--- config.mk ---
export PLATFORM = ihp-sg13g2
export DESIGN_NAME = mem_port_arbiter
export DESIGN_NICKNAME = d
export VERILOG_FILES = /design/src/rtl/mem_arb_pkg.sv /design/src/rtl/mem_port_arbiter.sv
export SDC_FILE = /design/constraint.sdc
export NUM_CORES = 1
export LEC_CHECK = 0
export BUFFER_PORTS_ARGS = -buffer_cell sg13g2_buf_4
export CORE_UTILIZATION = 47
export CTS_CLUSTER_DIAMETER = 100
export DETAILED_ROUTE_END_ITERATION = 10
export GPL_TIMING_DRIVEN = 0
export PLACE_DENSITY_LB_ADDON = 0.05
export SLEW_MARGIN = 10
export SYNTH_ARGS = -nofsm -noshare
export SYNTH_HDL_FRONTEND = slang
export SYNTH_SLANG_ARGS = --single-unit
export TNS_END_PERCENT = 100
--- constraint.sdc ---
create_clock -name clock -period 1.06 [get_ports clock]
set_input_delay 0.212 -clock clock [delete_from_list [all_inputs] [get_ports clock]]
set_output_delay 0.212 -clock clock [all_outputs]
set_load 0.1 [all_outputs]
--- src/rtl/mem_arb_pkg.sv ---
// mem_arb_pkg: shared types and the arbitration rule for the memory port arbiter
package mem_arb_pkg;
  typedef enum logic [1:0] {ARB_IDLE, ARB_ACCESS, ARB_DONE} arb_state_t;
  typedef enum logic {OWN_IF = 1'b0, OWN_D = 1'b1} owner_t;
  function automatic owner_t pick_winner(input logic if_req, input logic d_req, input owner_t last_owner, input logic rr_en);
    return !d_req ? OWN_IF : !if_req ? OWN_D : (rr_en && last_owner == OWN_D) ? OWN_IF : OWN_D;
  endfunction
endpackage

--- src/rtl/mem_port_arbiter.sv ---
// mem_port_arbiter: shares one memory port between instruction fetch and data access
module mem_port_arbiter
  import mem_arb_pkg::*;
#(
  parameter int ADDR_W    = 32,
  parameter int DATA_W    = 32,
  parameter int READ_LAT  = 2,
  parameter int WRITE_LAT = 1,
  parameter int RR_EN     = 1
) (
  input  logic              clock,
  input  logic              reset,
  input  logic              if_req,
  input  logic [ADDR_W-1:0] if_addr,
  output logic              if_gnt,
  output logic              if_done,
  input  logic              d_req,
  input  logic              d_we,
  input  logic [ADDR_W-1:0] d_addr,
  input  logic [DATA_W-1:0] d_wdata,
  output logic              d_gnt,
  output logic              d_done,
  output logic [DATA_W-1:0] rdata,
  output logic [ADDR_W-1:0] mem_addr,
  output logic [DATA_W-1:0] mem_wdata,
  output logic              mem_wr,
  input  logic [DATA_W-1:0] mem_rdata,
  output logic              busy,
  output logic              owner
);
  localparam int MAXL = READ_LAT > WRITE_LAT ? READ_LAT : WRITE_LAT;
  localparam int CW = MAXL > 1 ? $clog2(MAXL) : 1;
  if (READ_LAT < 1 || WRITE_LAT < 1) begin : g_lat_check
    $error("mem_port_arbiter: READ_LAT and WRITE_LAT must be at least 1");
  end
  arb_state_t state, state_nxt;
  owner_t win, owner_q;
  logic [CW-1:0] cnt;
  logic grant, cnt_zero, d_write;
  assign win = pick_winner(if_req, d_req, owner_q, RR_EN != 0);
  // grant is gated by reset so no requester sees a grant while the port is held in reset
  assign grant = reset && state == ARB_IDLE && (if_req || d_req);
  assign if_gnt = grant && win == OWN_IF;
  assign d_gnt = grant && win == OWN_D;
  assign if_done = state == ARB_DONE && owner_q == OWN_IF;
  assign d_done = state == ARB_DONE && owner_q == OWN_D;
  assign busy = state != ARB_IDLE;
  assign owner = owner_q;
  assign cnt_zero = cnt == '0;
  assign d_write = win == OWN_D && d_we;
  always_comb begin
    state_nxt = state;
    state_nxt = grant ? ARB_ACCESS :
                (state == ARB_ACCESS && cnt_zero) ? ARB_DONE :
                state == ARB_DONE ? ARB_IDLE : state;
  end
  always_ff @(posedge clock or negedge reset) begin
    if (!reset) begin
      state     <= ARB_IDLE;
      cnt       <= '0;
      owner_q   <= OWN_IF;
      mem_addr  <= '0;
      mem_wdata <= '0;
      mem_wr    <= 1'b0;
      rdata     <= '0;
    end else begin
      state <= state_nxt;
      if (grant) begin
        owner_q  <= win;
        mem_addr <= win == OWN_D ? d_addr : if_addr;
        mem_wr   <= d_write;
        cnt      <= d_write ? CW'(WRITE_LAT - 1) : CW'(READ_LAT - 1);
        if (win == OWN_D) mem_wdata <= d_wdata;
      end else if (state == ARB_ACCESS) begin
        if (cnt_zero) begin
          mem_wr <= 1'b0;
          if (!mem_wr) rdata <= mem_rdata;
        end else begin
          cnt <= cnt - CW'(1);
        end
      end
    end
  end
endmodule

==> results.py, run 1 <==
metrics = {
    "setup_path": {
        "path_max_fanout": 8,
        "timing.critical_path.from_type": "flop",
        "critical_path.most_common_cell": "buf_16",
        "timing.setup.critical_path_class": "flop to flop",
        "arrival_time_at_the_worst_endpoint_ns": 1.51,
        "critPathSlowestCell": "and4_1",
        "timing.critical_path.cells": "nor2_2 > and4_1 > buf_8 > buf_1 > buf_8 > buf_16 > buf_16 > buf_16 > buf_16 > a22oi_1 > o21ai_1",
        "slowest_delay_ns": 0.21,
        "worst-endpoint-required_ns": 1.26,
        "path_delay_family": "buffers and inverters",
        "worst-path-buf-inv": 7,
        "crit_path_end_kind": "flop",
    },
    "pwr": {
        "p_seq_share_pct": 36.4,
        "peakVddDrop_v": 0.0361,
        "power_per_cell_area_nw_per_um2": 1820,
        "switchingPower_mw": 9.90,
        "cell_internal_pwr_mw": 13.4,
        "power.share.clock_pct": 9.4,
        "combPwrFrac_pct": 54.2,
        "swShare_pct": 42.6,
        "total_leakage_power_nw": 352,
    },
    "route": {
        "drc": 0,
        "route.detailed.wl_per_inst_microns": 31.4,
        "via_count": 3452,
        "wl_microns": 19800,
        "postRouteAntennaNets": 0,
        "initialDrtViolationCount": 141,
        "drt-pass1-iter-count": 4,
        "route.detailed.vias_per_inst": 5.47,
    },
    "floorplan": {
        "die_w_microns": 162,
        "pin_count": 236,
        "core_area_sq_um": 15800,
        "floorplan.initialDensity_pct": 48.0,
        "taps": 0,
        "placement_rows": 33,
        "die_height_microns": 162,
        "fp.dieArea_sq_um": 26200,
    },
    "synthesis": {
        "yosysSeqAreaShare_pct": 65.3,
        "synth_top_area_cell": "dfrbpq_1",
        "ys_seq_elements": 101,
        "number_of_instances_in_the_synthesized_netlist": 304,
        "synth.net_count": 437,
        "synth_warnings": 1,
        "number_of_library_cell_types_mapped_by_synthesis": 21,
        "synth_area_per_cell_sq_um": 24.9,
        "synth_largest_type_area_fraction_pct": 65.3,
        "syn-cell-area_sq_um": 7580,
        "netlist_top_cells_area": "dfrbpq_1 65%, mux2_1 15%, a22oi_1 4.7%, o21ai_1 4.2%, buf_8 3.7%",
    },
    "timing": {
        "hold_slack_ns": 0.0314,
        "tightest_slew_ns": 0.242,
        "drv_fanout": 1,
        "period_needed_ns": 1.31,
        "grt_setup_unrepaired": "true",
        "setup-violations-final": 91,
        "finClkSkew_ns": 0.00415,
        "timing.fmax_mhz": 761,
        "final.setup.worst_slack_ns": -0.254,
        "max_slew_margin_pct": 90.3,
        "final_period_util_pct": 124,
        "setup-tns-final_ns": -12.87,
        "timing_max_transition_violations_final": 0,
        "timing_hold_violations_final": 0,
    },
    "clocking": {
        "clock-sinks": 101,
        "clk_latency_ns": 0.34,
        "tritoncts_clock_tree": "done",
        "tritoncts.num_buffers": 17,
        "buffer_depth_of_the_longest_clock_path": 2,
        "cts_root_buf": "buf_4",
        "hold_buffers": 0,
        "htree_num_levels": 4,
        "clkTransAtPathRegs_ns": 0.04,
    },
    "place": {
        "port_buffers": 235,
        "place.gp.congestion": 0.570,
        "detailed_place_hpwl_microns": 15900,
    },
    "global_route": {
        "grt_start_max_net_pins": 17,
        "grt_use_total_pct": 10.0,
        "grt_pass1_vias": 3870,
        "grt_pass1_wl_microns": 29000,
        "globalRouteOverflowTotal": 0,
        "grt_antenna_before_repair": 0,
    },
    "cells_and_area": {
        "syn2layout_area_growth_pct": 68.2,
        "filler_cell_count": 543,
        "finish.utilization_pct": 80.7,
        "drive_gt1_share_pct": 49.4,
        "diodes_inserted": 0,
        "layout.nets": 751,
    },
    "status": {
        "failing_checks": "max-fanout violations, negative setup slack",
        "status": "finished, violations left",
    },
    "worst_hold_path": {
        "hold_path.class": "primary input to flop",
    },
    "flow_run": {
        "cap_violations": 0,
    },
}
-- state kept, by name, summed over array words and instances (netlist names) --
register	cells
owner	1
mem_wdata	32
mem_addr	32
cnt	1
rdata	32
state	2
mem_wr	1
-- Yosys cell counts --
cell,number
nand2_1,4
nor3_1,2
buf_4,3
or2_1,1
buf_2,1
inv_1,35
and4_1,2
nand3_1,1
mux2_1,64
dfrbpq_1,101
buf_8,12
nand2_2,1
a21oi_1,2
nor3_2,1
inv_4,1
inv_2,1
nor2_2,1
nand2b_1,1
buf_16,2
o21ai_1,35
a22oi_1,33
-- what timing repair did --
action                     CTS  global route
pin swaps                    7             9
setup buffers               28            12
gates resized for setup     76            22
setup endpoints to repair  102            98
-- final cells by class --
class,instances,area (sq um),share of cell area [%]
Timing Repair Buffer,297,4620,36.2
Inverter,37,218,1.71
Multi-Input combinational cell,148,2010,15.8
Clock inverter,11,59.9,0.470
Buffer,16,464,3.64
Clock buffer,21,421,3.30
Sequential cell,101,4960,38.9
-- worst register-to-register path, stage delays in order, from the launching register on --
cell and delay [ns]:
dfrbpq_2 0.19, nor2_2 0.10, and4_1 0.21, buf_8 0.09, buf_1 0.09, buf_8 0.09, buf_16 0.06, buf_16 0.07
buf_16 0.07, buf_16 0.07, a22oi_1 0.08, o21ai_1 0.07
-- path summary, 6_finish.rpt --
kind,endpoint,cells after the start,slack (ns),startpoint
hold reg to reg,mem_addr[17]$_DFFE_PN0P_,2,0.30,mem_addr[17]$_DFFE_PN0P_
min in group asynchronous,mem_addr[7]$_DFFE_PN0P_,2,0.20,reset
setup reg to reg,mem_addr[10]$_DFFE_PN0P_,11,-0.25,state[0]$_DFFE_PN0P_
setup / recovery,mem_addr[10]$_DFFE_PN0P_,11,-0.25,state[0]$_DFFE_PN0P_
hold / removal,cnt$_DFFE_PN0P_,2,0.03,d_we
max in group asynchronous,mem_addr[13]$_DFFE_PN0P_,4,0.32,reset
-- per-layer routing --
| layer | share of wire (%) | track usage [%] | wire length, microns | vias up |
|---|---|---|---|---|
| Metal1 | - | - | - | 1790 |
| Metal2 | 56 | 25.4 | 11100 | 1594 |
| Metal3 | 42 | 15.6 | 8370 | 66 |
| Metal4 | 1.7 | 0.138 | 332 | 2 |
| Metal5 | 0.035 | 0 | 7 | - |
-- cells in the final DEF, fill, tap and decap left out, drive strengths merged, types with 2 or more instances in the layout --
cell type and count:
buf 334, dfrbpq 101, mux2 64, inv 48
o21ai 35, a22oi 33, nand2 5, nor3 3
and4 2, a21oi 2
-- metrics by stage --
step	cell area (sq um)	total power, mW	setup slack (ns)	std cells
final	12700	23.2	-0.254	631
after global routing	12700	24.0	-0.324	631
after CTS	12600	23.1	-0.238	628
after detailed placement	11300	20.1	-1.08	573
after global placement	11100	19.9	-0.615	539
after floorplan	7650	16.8	-0.0778	304
-- cells by family after synthesis --
logic type | after synthesis | share of synthesized area (%)
buffers and inverters | 55 | 8.38
multiplexers | 64 | 15.3
AO/OA/AOI/OAI | 70 | 9.15
flip-flops | 101 | 65.3
AND/OR/NAND/NOR | 14 | 1.87
-- power groups by stage --
stage,Combinational [mW],Sequential [mW],Clock [mW]
floorplan,2.25,14.5,0
global placement,11.5,8.45,0
detailed placement,11.6,8.50,0
CTS,12.4,8.45,2.22
global route,13.0,8.60,2.38
finish,12.6,8.45,2.18
(Power assumes the default switching activity.)
==> inputs of run 2 (changes only) <==
Settings changed: CORE_UTILIZATION 47 to 30, RECOVER_POWER from default to 25.
==> results.py, run 2 (synthesis gave the netlist of run 1 again) <==
metrics = {
    "route": {
        "drt-pass1-iter-count": 4,
        "route.detailed.wl_per_inst_microns": 32.1,
        "wl_microns": 20000,
        "drc": 0,
        "route.detailed.vias_per_inst": 5.25,
        "initialDrtViolationCount": 112,
        "via_count": 3279,
        "postRouteAntennaNets": 0,
    },
    "timing": {
        "timing.fmax_mhz": 834,
        "period_needed_ns": 1.20,
        "final_period_util_pct": 113,
        "finClkSkew_ns": 0.00553,
        "tightest_slew_ns": 0.242,
        "timing_max_transition_violations_final": 0,
        "max_slew_margin_pct": 90.3,
        "setup-tns-final_ns": -0.541,
        "setup-violations-final": 9,
        "final.setup.worst_slack_ns": -0.139,
        "grt_setup_unrepaired": "true",
        "drv_fanout": 1,
        "timing_hold_violations_final": 0,
    },
    "clocking": {
        "hold_buffers": 0,
        "buffer_depth_of_the_longest_clock_path": 2,
        "htree_num_levels": 4,
        "clk_latency_ns": 0.30,
        "tritoncts_clock_tree": "done",
        "clock-sinks": 101,
        "clkTransAtPathRegs_ns": 0.03,
        "cts_root_buf": "buf_8",
        "tritoncts.num_buffers": 17,
    },
    "cells_and_area": {
        "largestRegisters": "mem_addr: 32 flops, mem_wdata: 32 flops, rdata: 32 flops",
        "syn2layout_area_growth_pct": 73.7,
        "finish.utilization_pct": 53.6,
        "layout_common_cells": "236 x buf_4, 97 x dfrbpq_1, 64 x mux2_1, 46 x inv_1, 38 x buf_16",
        "layout.nets": 748,
        "filler_cell_count": 1285,
        "drive_gt1_share_pct": 50.2,
        "diodes_inserted": 0,
        "layoutNonFillerInstCount": 624,
        "layout_commonest_cell": "buf_4",
    },
    "floorplan": {
        "floorplan.initialDensity_pct": 30.9,
        "taps": 0,
        "placement_rows": 41,
        "fp.dieArea_sq_um": 37600,
        "die_height_microns": 194,
        "pin_count": 236,
        "die_w_microns": 194,
        "core_area_sq_um": 24500,
    },
    "setup_path": {
        "timing.setup.critical_path_class": "flop to output pin",
        "crit_path_end_kind": "output pin",
        "arrival_time_at_the_worst_endpoint_ns": 0.99,
        "rr_worst_depth": 8,
        "path_max_fanout": 3,
        "timing.critical_path.from_type": "flop",
        "worst-endpoint-required_ns": 0.85,
    },
    "flow_run": {
        "cap_violations": 0,
    },
    "status": {
        "failing_checks": "max-fanout violations, negative setup slack",
        "status": "finished, violations left",
    },
    "global_route": {
        "grt_start_max_net_pins": 17,
        "grt_pass1_vias": 3878,
        "grt_pass1_wl_microns": 29100,
        "grt_use_total_pct": 7.21,
        "grt_antenna_before_repair": 0,
        "globalRouteOverflowTotal": 0,
    },
    "place": {
        "pre_cts_ws_ns": -1.13,
        "place.gp.congestion": 0.597,
        "dpl.cell_count": 573,
        "port_buffers": 235,
        "detailed_place_hpwl_microns": 16300,
    },
    "pwr": {
        "power_per_cell_area_nw_per_um2": 1860,
        "peakVddDrop_v": 0.0201,
        "power_mw": 24.5,
        "total_leakage_power_nw": 870,
    },
    "worst_hold_path": {
        "hold_path.class": "primary input to flop",
        "worstHoldPathCells": 2,
    },
}
run 2: cell types whose count changed in the layout (fill, tap and decap cells not counted):
cell,previous run,this run
buf_16,18,38
buf_8,42,24
buf_1,34,25
buf_2,6,4
buf_4,234,236
inv_1,45,46
inv_2,2,1
inv_4,0,1
inv_8,1,0
run 2: final cells by class:
cell class / count / area [sq um] / area share [%]
buffer: 17 / 575 / 4.37
clock buffer: 17 / 749 / 5.69
clock inverter: 11 / 59.9 / 0.455
inverter: 37 / 209 / 1.58
multi-input combinational: 148 / 2010 / 15.3
sequential: 101 / 4960 / 37.6
timing repair buffer: 293 / 4610 / 35.0
run 2: what timing repair did:
action / CTS / global route
setup buffers: 20 / 9
pin swaps: 16 / 9
resized for setup: 72 / 30
endpoints found under the setup margin: 102 / 89
run 2: report_power, final:
| part | internal, mW | total (mW) | switching [mW] |
|---|---|---|---|
| clock network | 2.29 | 3.43 | 1.14 |
| registers | 7.78 | 8.43 | 0.652 |
| logic | 4.44 | 12.6 | 8.19 |
run 2: final timing paths:
path / start / endpoint / slack [ns]
setup / recovery: state[0]$_DFFE_PN0P_ / d_gnt / -0.14
hold / removal: d_we / cnt$_DFFE_PN0P_ / 0.07
setup reg to reg: state[0]$_DFFE_PN0P_ / mem_wdata[1]$_DFFE_PN0P_ / -0.01
hold reg to reg: mem_addr[6]$_DFFE_PN0P_ / mem_addr[6]$_DFFE_PN0P_ / 0.30
max in group asynchronous: reset / mem_wdata[22]$_DFFE_PN0P_ / 0.36
min in group asynchronous: reset / mem_wdata[30]$_DFFE_PN0P_ / 0.25
run 2: per-stage QoR:
step                      hold slack [ns]  area (sq um)
after floorplan                     0.292          7650
after global placement              0.289         11100
after detailed placement            0.292         11300
after CTS                          0.0624         12800
after global routing               0.0615         13200
final                              0.0745         13200
run 2: metal layers:
layer	global-route usage, %	vias to the layer above	routed length, microns
Metal2	16.8	1463	10200
Metal3	12.4	27	9660
Metal4	0	2	141
Metal1	-	1787	-
Metal5	0	-	4
run 2: worst max-delay path: stages, from the launching register on:
cell and delay [ns]:
dfrbpq_2 0.18, nor2_2 0.08, and4_1 0.18, buf_8 0.10
buf_16 0.07, buf_16 0.08
==> inputs of run 3 (changes only) <==
Clock period 1.06 ns to 1.37 ns, I/O delays scaled along.
==> results.py, run 3 (synthesis gave the netlist of run 1 again) <==
metrics = {
    "setup_path": {
        "worst-endpoint-required_ns": 1.10,
        "timing.critical_path.from_type": "flop",
        "rr_worst_depth": 8,
        "timing.setup.critical_path_class": "flop to output pin",
        "timing.rr.start": "state[0]$_DFFE_PN0P_",
        "rr_endpoint": "mem_wdata[0]$_DFFE_PN0P_",
        "r2r_setup_slack_ns": 0.10,
        "path_max_fanout": 4,
        "crit_path_end_kind": "output pin",
        "arrival_time_at_the_worst_endpoint_ns": 1.06,
    },
    "worst_hold_path": {
        "hold_end": "cnt$_DFFE_PN0P_",
        "worstHoldPathCells": 2,
        "hold_path.class": "primary input to flop",
        "hp-start": "d_we",
    },
    "place": {
        "place_area_sq_um": 11300,
        "dpl.cell_count": 573,
        "place.gp.congestion": 0.599,
        "pre_cts_ws_ns": -0.932,
        "port_buffers": 235,
        "detailed_place_hpwl_microns": 16300,
    },
    "clocking": {
        "tritoncts_clock_tree": "done",
        "cts_root_buf": "buf_8",
        "htree_num_levels": 4,
        "buffer_depth_of_the_longest_clock_path": 2,
        "clock-sinks": 101,
        "hold_buffers": 0,
        "clkTransAtPathRegs_ns": 0.03,
        "clk_latency_ns": 0.30,
        "tritoncts.num_buffers": 17,
    },
    "floorplan": {
        "die_height_microns": 194,
        "die_w_microns": 194,
        "core_area_sq_um": 24500,
        "floorplan.initialDensity_pct": 30.9,
        "placement_rows": 41,
        "taps": 0,
        "pin_count": 236,
        "fp.dieArea_sq_um": 37600,
    },
    "cells_and_area": {
        "largestRegisters": "mem_addr: 32 flops, mem_wdata: 32 flops, rdata: 32 flops",
        "filler_cell_count": 1344,
        "syn2layout_area_growth_pct": 64.5,
        "layout_common_cells": "240 x buf_4, 98 x dfrbpq_1, 64 x mux2_1, 46 x inv_1, 37 x buf_1",
        "diodes_inserted": 0,
        "drive_gt1_share_pct": 47.8,
        "postLayoutCellArea_sq_um": 12500,
        "layoutNonFillerInstCount": 621,
        "layout.nets": 745,
        "layout_commonest_cell": "buf_4",
    },
    "timing": {
        "final.setup.worst_slack_ns": 0.0343,
        "tightest_slew_ns": 0.246,
        "max_slew_margin_pct": 90.2,
        "final_period_util_pct": 97.5,
        "timing_max_transition_violations_final": 0,
        "setup-violations-final": 0,
        "timing.fmax_mhz": 749,
        "grt_setup_unrepaired": "true",
        "drv_fanout": 1,
        "timing_hold_violations_final": 0,
        "finClkSkew_ns": 0.00408,
        "period_needed_ns": 1.34,
    },
    "route": {
        "wl_microns": 20000,
        "metal2Wirelength_microns": 10300,
        "route.detailed.wl_per_inst_microns": 32.2,
        "drt-pass1-iter-count": 4,
        "wl_metal3_microns": 9710,
        "via_count": 3290,
        "metal4RoutedLength_microns": 34,
        "route.detailed.vias_per_inst": 5.30,
        "postRouteAntennaNets": 0,
        "drc": 0,
        "initialDrtViolationCount": 66,
    },
    "pwr": {
        "power_per_cell_area_nw_per_um2": 1470,
        "peakVddDrop_v": 0.0151,
        "total_leakage_power_nw": 883,
    },
    "global_route": {
        "grt_antenna_before_repair": 0,
        "grt_start_max_net_pins": 17,
        "grt_use_total_pct": 7.15,
        "grt_pass1_wl_microns": 28800,
        "grt_pass1_vias": 3774,
        "globalRouteOverflowTotal": 0,
    },
    "flow_run": {
        "cap_violations": 0,
    },
    "status": {
        "failing_checks": "max-fanout violations",
        "status": "finished, violations left",
    },
}
run 3: changes by cell type in the layout (fill, tap and decap cells not counted):
cell,previous run,this run
buf_16,38,22
buf_2,4,7
dfrbpq_2,4,3
buf_8,24,18
dfrbpq_1,97,98
buf_4,236,240
buf_1,25,37
run 3: layout make-up:
| class | instances | area [sq um] | area share, % |
|---|---|---|---|
| timing repair buffer | 289 | 4020 | 32.2 |
| clock buffer | 17 | 749 | 6.01 |
| inverter | 37 | 209 | 1.67 |
| buffer | 18 | 472 | 3.78 |
| sequential | 101 | 4950 | 39.7 |
| multi-input combinational | 148 | 2010 | 16.1 |
| clock inverter | 11 | 59.9 | 0.480 |
run 3: worst max-delay path by stage:
stage / to / slack (ns) / from
2_1_floorplan: d_done / -0.04 / owner$_DFFE_PN0P_
3_3_place_gp: if_gnt / -0.57 / reset
3_5_place_dp: mem_wdata[1]$_DFFE_PN0P_ / -0.93 / reset
4_1_cts: d_gnt / -0.007 / state[1]$_DFFE_PN0P_
5_1_grt: d_gnt / -0.05 / state[0]$_DFFE_PN0P_
6_report: d_gnt / 0.03 / state[0]$_DFFE_PN0P_
run 3: worst max-delay path: stages, from the launching register on:
cell and delay, ns:
dfrbpq_2 0.20, nor2_2 0.08, and4_1 0.18, buf_8 0.09, buf_16 0.07, buf_16 0.06
buf_16 0.08
run 3: where the power goes:
| part | switching [mW] | internal (mW) |
|---|---|---|
| Sequential | 0.532 | 6.02 |
| Clock | 0.890 | 1.77 |
| Combinational | 6.23 | 2.92 |
run 3: per-stage QoR:
step                power (mW)  hold slack, ns  util [%]  setup TNS, ns
global route              19.0           0.121      50.8         -0.884
floorplan                 13.0           0.306         -        -0.0352
detailed placement        15.6           0.293      45.8         -47.33
global placement          15.5           0.289      44.8         -25.98
finish                    18.4           0.133      50.8              0
CTS                       18.4           0.113      50.2       -0.00673
run 3: what timing repair did:
| item | in CTS | in global routing |
|---|---|---|
| resized for setup | 28 | 11 |
| setup buffers | 11 | 10 |
| pin swaps | 4 | 4 |
| setup endpoints to repair | 85 | 57 |
run 3: metal layers:
layer | global-route usage, % | vias to the layer above | share of wire (%)
Metal1 | - | 1776 | -
Metal4 | 0 | 0 | 0.17
Metal2 | 16.5 | 1500 | 51
Metal3 | 12.5 | 14 | 49
Metal5 | 0 | - | 0
